[src/rtl/frame_pattern_checker_pkg.sv]
// frame_pattern_checker_pkg: pattern encodings, pixel constants and FSM states shared by checker and generator.
package frame_pattern_checker_pkg;
    typedef enum logic [2:0] {
        PAT_BLACK = 3'b000,
        PAT_WHITE = 3'b001,
        PAT_GRAD  = 3'b010,
        PAT_CHECK = 3'b011
    } pattern_e;
    typedef enum logic [1:0] {ST_IDLE, ST_FRAME, ST_LINE, ST_REPORT} state_e;
    localparam logic [7:0] PIX_BLACK = 8'h00;
    localparam logic [7:0] PIX_WHITE = 8'hFF;
    // Smallest R with R*255 >= dval_high, so the gradient just fits one 8-bit ramp per line.
    function automatic int grad_rep(input int dval_high);
        return (dval_high + 254) / 255;
    endfunction
endpackage

[src/rtl/frame_expected_pix.sv]
// frame_expected_pix: expected pixel for the current cycle, from gradient and checker band counters.
module frame_expected_pix
    import frame_pattern_checker_pkg::*;
#(
    parameter int DVAL_HIGH = 640,
    parameter int ROW_COUNT = 480
) (
    input  logic       clk,
    input  logic       rst,
    input  logic       frame_start,
    input  logic       line_start,
    input  logic       line_end,
    input  logic       pix_valid,
    input  logic [2:0] sel_ref,
    output logic [7:0] exp_pix
);
    localparam int R   = grad_rep(DVAL_HIGH);
    localparam int CBW = (DVAL_HIGH / 8) > 0 ? DVAL_HIGH / 8 : 1;
    localparam int RBH = (ROW_COUNT / 8) > 0 ? ROW_COUNT / 8 : 1;
    logic [15:0] rep, cbc, rbc, rep_e, cbc_e;
    logic [7:0]  grad, grad_e;
    logic [2:0]  cb, cb_e;
    logic [3:0]  rb;
    logic        chk;
    // Column-side counters read as zero on the line-start cycle so its pixel is column 0.
    always_comb begin
        rep_e   = line_start ? '0 : rep;
        cbc_e   = line_start ? '0 : cbc;
        grad_e  = line_start ? '0 : grad;
        cb_e    = line_start ? '0 : cb;
        chk     = (rb >= 4'd8) || (rb[0] ^ cb_e[0]);
        exp_pix = sel_ref == PAT_BLACK ? PIX_BLACK :
                  sel_ref == PAT_WHITE ? PIX_WHITE :
                  sel_ref == PAT_GRAD  ? grad_e :
                  chk ? PIX_WHITE : PIX_BLACK;
    end
    always_ff @(posedge clk) begin
        if (!rst) begin
            rep  <= '0;
            cbc  <= '0;
            rbc  <= '0;
            grad <= '0;
            cb   <= '0;
            rb   <= '0;
        end else begin
            if (pix_valid) begin
                rep  <= rep_e == 16'(R - 1) ? '0 : rep_e + 16'd1;
                grad <= rep_e == 16'(R - 1) ? grad_e + 8'd1 : grad_e;
                cbc  <= cbc_e == 16'(CBW - 1) ? '0 : cbc_e + 16'd1;
                cb   <= (cbc_e == 16'(CBW - 1) && cb_e != 3'd7) ? cb_e + 3'd1 : cb_e;
            end else if (line_start) begin
                rep  <= '0;
                cbc  <= '0;
                grad <= '0;
                cb   <= '0;
            end
            if (frame_start) begin
                rbc <= '0;
                rb  <= '0;
            end else if (line_end) begin
                rbc <= rbc == 16'(RBH - 1) ? '0 : rbc + 16'd1;
                rb  <= (rbc == 16'(RBH - 1) && rb != 4'd8) ? rb + 4'd1 : rb;
            end
        end
    end
endmodule

[config.mk]
export PLATFORM = asap7
export DESIGN_NAME = frame_expected_pix
export DESIGN_NICKNAME = d
export VERILOG_FILES = /design/src/rtl/frame_pattern_checker_pkg.sv /design/src/rtl/frame_expected_pix.sv
export SDC_FILE = /design/constraint.sdc
export NUM_CORES = 1
export LEC_CHECK = 0
export BUFFER_PORTS_ARGS = -buffer_cell BUFx2_ASAP7_75t_R
export CORE_ASPECT_RATIO = 0.6
export CORE_MARGIN = 1.5
export CORE_UTILIZATION = 50
export CORNER = BC
export CTS_BUF_LIST = BUFx8_ASAP7_75t_R
export CTS_CLUSTER_DIAMETER = 10
export DETAILED_ROUTE_END_ITERATION = 8
export HOLD_SLACK_MARGIN = 2.0
export PLACE_DENSITY = 0.72
export SLEW_MARGIN = 20
export SYNTH_ARGS = -nofsm -noshare
export SYNTH_HDL_FRONTEND = slang
export SYNTH_SLANG_ARGS = --single-unit
export TNS_END_PERCENT = 100
[constraint.sdc]
# times in ps, capacitances in fF
create_clock -name clk -period 300 [get_ports clk]
set_input_delay 90 -clock clk [delete_from_list [all_inputs] [get_ports clk]]
set_output_delay 90 -clock clk [all_outputs]
set_load 5 [all_outputs]
==> impl_metrics.tcl, run 1 <==
set metrics [dict create \
    synth.distinct_cells 31 \
    setup_viol 0 \
    synth.area.top_cells "DFFHQNx1 (38%), OAI21x1 (6.5%), XNOR2x2 (5.6%)" \
    ys_warn_count 1 \
    syn_area_per_cell_um2 0.132 \
    path_clk_slew_ps 11 \
    ys_seq_elements 63 \
    root_buffer "BUFx8" \
    worstPathMaxFanout 8 \
    fin_crit_ps 297 \
    layout_commonest_cell "DFFHQNx1" \
    yosysTopAreaCell "DFFHQNx1" \
    dp_slack_ps 3.58 \
    dieWidth_um 15.7 \
    clock_sinks 63 \
    ios 17 \
    start_util_pct 52.5 \
    cellPowerDensity_nw_per_um2 12200 \
    drtIter0Drc 76 \
    grt_max_degree 22 \
    first_global_vias 2904 \
    hold_violations 0 \
    synth_top_area_share_pct 38.0 \
    dr.pass1.iters 4 \
    synth_seq_area_share_pct 38.0 \
    gr-total-overflow 0 \
    vias 3333 \
    ant_nets 0 \
    maxSlewViolCount 0 \
    wl_per_cell_um 1.90 \
    n_fill_cell 472 \
    place_congestion 0.545 \
    die_h_um 10.6 \
    io_buffers 16 \
    rows 27 \
    endpoint_kind "primary output" \
    synth.net_count 375 \
    hold_class "flip-flop to flip-flop" \
    drc 0 \
    worst_pin_slew_ps 81.8 \
    clk_latency_ps 40 \
    finish.utilization_pct 57.8 \
    htree_num_levels 3 \
    syn_inst 366 \
    max_slew_margin_pct 74.5 \
    via_per_inst 7.46 \
    dp.cells 432 \
    crit_type "input port to primary output" \
    ys.flop_type "DFFHQNx1" \
    synth-async-reset-ratio_pct 0 \
    layout_common_cells "DFFHQNx1 (63), OR3x1 (29), AND2x2 (28), OAI21x1 (27)" \
    skew_ps 2.43 \
    drv_cap 0 \
    cts_buffers 9 \
    finalCritPeriodShare_pct 98.9 \
    cp.required_ps 210 \
    status "completed" \
    layout_setup_ws_ps 3.17 \
    fin_cells 447 \
    dieArea_um2 167 \
    syn_area_um2 48.4 \
    ir_drop_mv 2.92 \
    setup-tns-final_ps 0 \
    area_growth_pct 9.98 \
    p_leak_nw 34.3 \
    drive_gt1_share_pct 33.8 \
    crit_arrival_ps 207 \
    grt_pass1_wl_um 1390 \
    nNetsFinal 398 \
    rsz0062_at_grt "no" \
    wirelength_um 851 \
    coreArea_um2 92.1 \
    grt_use_total_pct 6.47 \
    clockBufferDepth 2 \
    cp-start-kind "input port" \
    dp_hpwl_um 628 \
    cts_tree "built" \
    max_freq_mhz 3370 \
    diodes 0 \
]
[layout make-up]
class / instances / area [um2] / area share [%]
clock buffer: 11 / 1.92 / 3.62
clock inverter: 4 / 0.262 / 0.493
inverter: 25 / 1.11 / 2.08
multi-input combinational: 261 / 27.5 / 51.7
sequential: 63 / 18.4 / 34.5
tap: 54 / 1.57 / 2.96
timing repair buffer: 29 / 2.43 / 4.58
[registers in the layout, indices dropped and copies added, names as in the netlist]
| register | count |
|---|---|
| cbc | 16 |
| grad | 8 |
| rbc | 16 |
| rb | 4 |
| rep | 16 |
| cb | 3 |
[metal layers]
metal  vias up  global-route usage (%)  wire length, um
M7           -                       0                0
M1        1329                       -                -
M5           0                    1.69               13
M3         149                    9.64              327
M6           0                       0                0
M4          18                    2.48               74
M2        1837                    17.9              435
[cell usage after synthesis, types with 11 or more instances]
cell	count
OA211x2	11
NOR2x1	24
DFFHQNx1	63
AND3x1	25
OR4x1	18
NAND2x1	13
OAI21x1	27
AND4x1	11
INVx1	24
OR3x1	29
XNOR2x2	17
BUFx2	12
AND2x2	28
[worst paths after layout]
| kind | endpoint | slack, ps | cells past startpoint | from |
|---|---|---|---|---|
| worst min register to register | cb[2] | 43 | 1 | cb[2] |
| worst max register to register | rbc[11] | 78 | 5 | rbc[0] |
| worst max-delay path | exp_pix[6] | 3 | 7 | line_start |
| worst min-delay path | cb[2] | 43 | 1 | cb[2] |
[report_power, final]
part | internal (mW) | switching, mW
clock | 0.170 | 0.121
sequential | 0.319 | 0.00289
combinational | 0.0118 | 0.0236
total | 0.501 | 0.148
[cell families after synthesis]
kind of cell | after synthesis | synth area share (%)
and+or+nand+nor | 177 | 34.2
buffers and inverters | 42 | 5.24
AOI/OAI and AO/OA | 57 | 13.6
xor gates and xnor gates | 27 | 8.95
DFF | 63 | 38.0
[critical path, stage by stage]
cell and delay [ps]:
BUFx2 15, NOR2x2 11, XNOR2x2 27, OAI22x1 12, BUFx6f 19, OAI21x1 9
BUFx2 21
[per-stage QoR]
stage	area (um2)	power, mW	hold WS [ps]
5_1_grt	53.2	0.662	43.8
2_1_floorplan	48.8	0.360	39.8
4_1_cts	53.2	0.652	42.2
3_3_place_gp	51.0	0.367	41.4
3_5_place_dp	51.0	0.367	41.5
6_report	53.2	0.649	42.8
[timing repair]
item | in CTS | in global routing
setup buffers | 0 | 0
endpoints found under the setup margin | 0 | 1
gates resized for setup | 0 | 1
hold buffers | 0 | 0
No activity file was read; power rests on OpenSTA's default activity.
==> run 2, diff against run 1 <==
Settings changed: CORE_ASPECT_RATIO 0.6 to 0.9.
==> run 2 against run 1 <==
  * Flip-flop and latch count unchanged
  * Highest routed layer unchanged
  * Global-route usage down 0.19 points
  * Largest cell class unchanged
  * Maximum frequency up 0.33%
  * Utilization down 1.1 points
  * Register-to-register slack worse by 2 ps
  * Die area down 1.1%
==> impl_metrics.tcl, run 2 (same netlist as run 1, synthesis figures left out) <==
set metrics [dict create \
    status "completed" \
    first_global_vias 3076 \
    dr.pass1.iters 4 \
    grt_pass1_wl_um 1380 \
    hold_violations 0 \
    via_per_inst 7.13 \
    n_fill_cell 502 \
    start_util_pct 51.1 \
    finalCritPeriodShare_pct 98.6 \
    clk_latency_ps 41 \
    ant_nets 0 \
    fin_crit_ps 296 \
    cp.required_ps 210 \
    layout_setup_ws_ps 4.15 \
    gr-usage-m3_pct 12.0 \
    grt-busiest-layer "M2" \
    max_slew_margin_pct 74.9 \
    path_cells "BUFx2, NOR2x2, XNOR2x2, OAI22x1, BUFx6f, OAI21x1, BUFx3" \
    clockBufferDepth 2 \
    crit_arrival_ps 206 \
    grt.m4_usage_pct 2.20 \
    dieArea_um2 165 \
    reg_top3 "cbc: 16 flops, rbc: 16 flops, rep: 16 flops" \
    p_leak_nw 34.5 \
    cts_tree "built" \
    htree_num_levels 3 \
    wl_per_cell_um 1.74 \
    wirelength_um 806 \
    drc 0 \
    wl_m4_um 58 \
    endpoint_kind "primary output" \
    multiInputGateArea_um2 27.5 \
    seq_area_um2 18.4 \
    gr-total-overflow 0 \
    grt_max_degree 22 \
    coreArea_um2 94.7 \
    drv_cap 0 \
    crit_family "buffers and inverters" \
    dieWidth_um 13.4 \
    path_clk_slew_ps 11 \
    cp_num_buf_inv 3 \
    setup-tns-final_ps 0 \
    die_h_um 12.3 \
    drive_gt1_share_pct 34.0 \
    drtIter0Drc 88 \
    root_buffer "BUFx8" \
    hold_class "flip-flop to flip-flop" \
    min-delay-start "cb[2]" \
    layout_common_cells "DFFHQNx1 (63), OR3x1 (29), AND2x2 (28), OAI21x1 (27)" \
    skew_ps 3.00 \
    m3_length_um 385 \
    whs_ps 41.9 \
    use_m2_pct 14.8 \
    vias 3294 \
    dp_hpwl_um 571 \
    cp-start-kind "input port" \
    dp_slack_ps 2.12 \
    cpPeakStageDelay_ps 28 \
    place_congestion 0.557 \
    crit_type "input port to primary output" \
    ios 17 \
    startpoint "line_start" \
    final_cell_area_um2 53.6 \
    ir_drop_mv 4.53 \
    rsz0062_at_grt "no" \
    io_buffers 16 \
    max_freq_mhz 3380 \
    place_area_um2 51.5 \
    diodes 0 \
    wl_m2_um 348 \
    layout_commonest_cell "DFFHQNx1" \
    crit-reg2reg-launch "rbc[0]" \
    grt_use_total_pct 6.27 \
    setup_viol 0 \
    worstPathMaxFanout 8 \
    cts_buffers 9 \
    clock_sinks 63 \
    worst_pin_slew_ps 80.2 \
    slowest_stage "XNOR2x2" \
    rows 34 \
    area_growth_pct 10.9 \
    nNetsFinal 399 \
    maxSlewViolCount 0 \
    cellPowerDensity_nw_per_um2 11800 \
]
[run 2: changes by cell type in the layout (fill, tap and decap cells not counted)]
cell / change
INVx2: +2
BUFx8: -1
BUFx3: +6
INVx3: -1
BUFx2: -5
[run 2: path summary, 6_finish.rpt]
path | slack, ps | end | cells after the start
worst max-delay path | 4 | exp_pix[2] | 7
worst min-delay path | 42 | cb[2] | 1
worst max register to register | 77 | rbc[11] | 5
worst min register to register | 42 | cb[2] | 1
[run 2: stage by stage]
step	total power [mW]	std cells	utilization, %
floorplan	0.360	366	-
global placement	0.366	447	54.4
detailed placement	0.366	447	54.4
CTS	0.637	462	56.6
global route	0.648	462	56.7
finish	0.633	462	56.7
[run 2: worst reg2reg max path: cells and delay by family, from the launching register on]
kind	cells	stage delay (ps)
xor+xnor	1	28
simple gates	4	139
flops	1	49
[run 2: layout make-up]
| cell class | count | area share, % |
|---|---|---|
| inverter | 25 | 2.07 |
| multi-input combinational | 261 | 51.3 |
| timing repair buffer | 30 | 4.84 |
| clock inverter | 5 | 0.571 |
| sequential | 63 | 34.2 |
| tap | 68 | 3.70 |
| clock buffer | 10 | 3.26 |
[run 2: repair_timing]
item                                    in CTS  in global routing
endpoints found under the setup margin       0                  6
setup buffers                                0                  0
hold buffers                                 0                  0
gates resized for setup                      0                  6
[run 2: power breakdown]
part	internal, mW	total (mW)	switching (mW)
logic	0.0120	0.0353	0.0233
registers	0.319	0.322	0.00288
clock network	0.156	0.276	0.121
[run 2: routing by layer]
metal  part of all wire (%)  vias to the layer above
M1                        -                     1331
M2                       43                     1799
M3                       48                      147
M4                      7.2                       17
M5                      1.7                        0
M6                        0                        0
M7                        0                        -
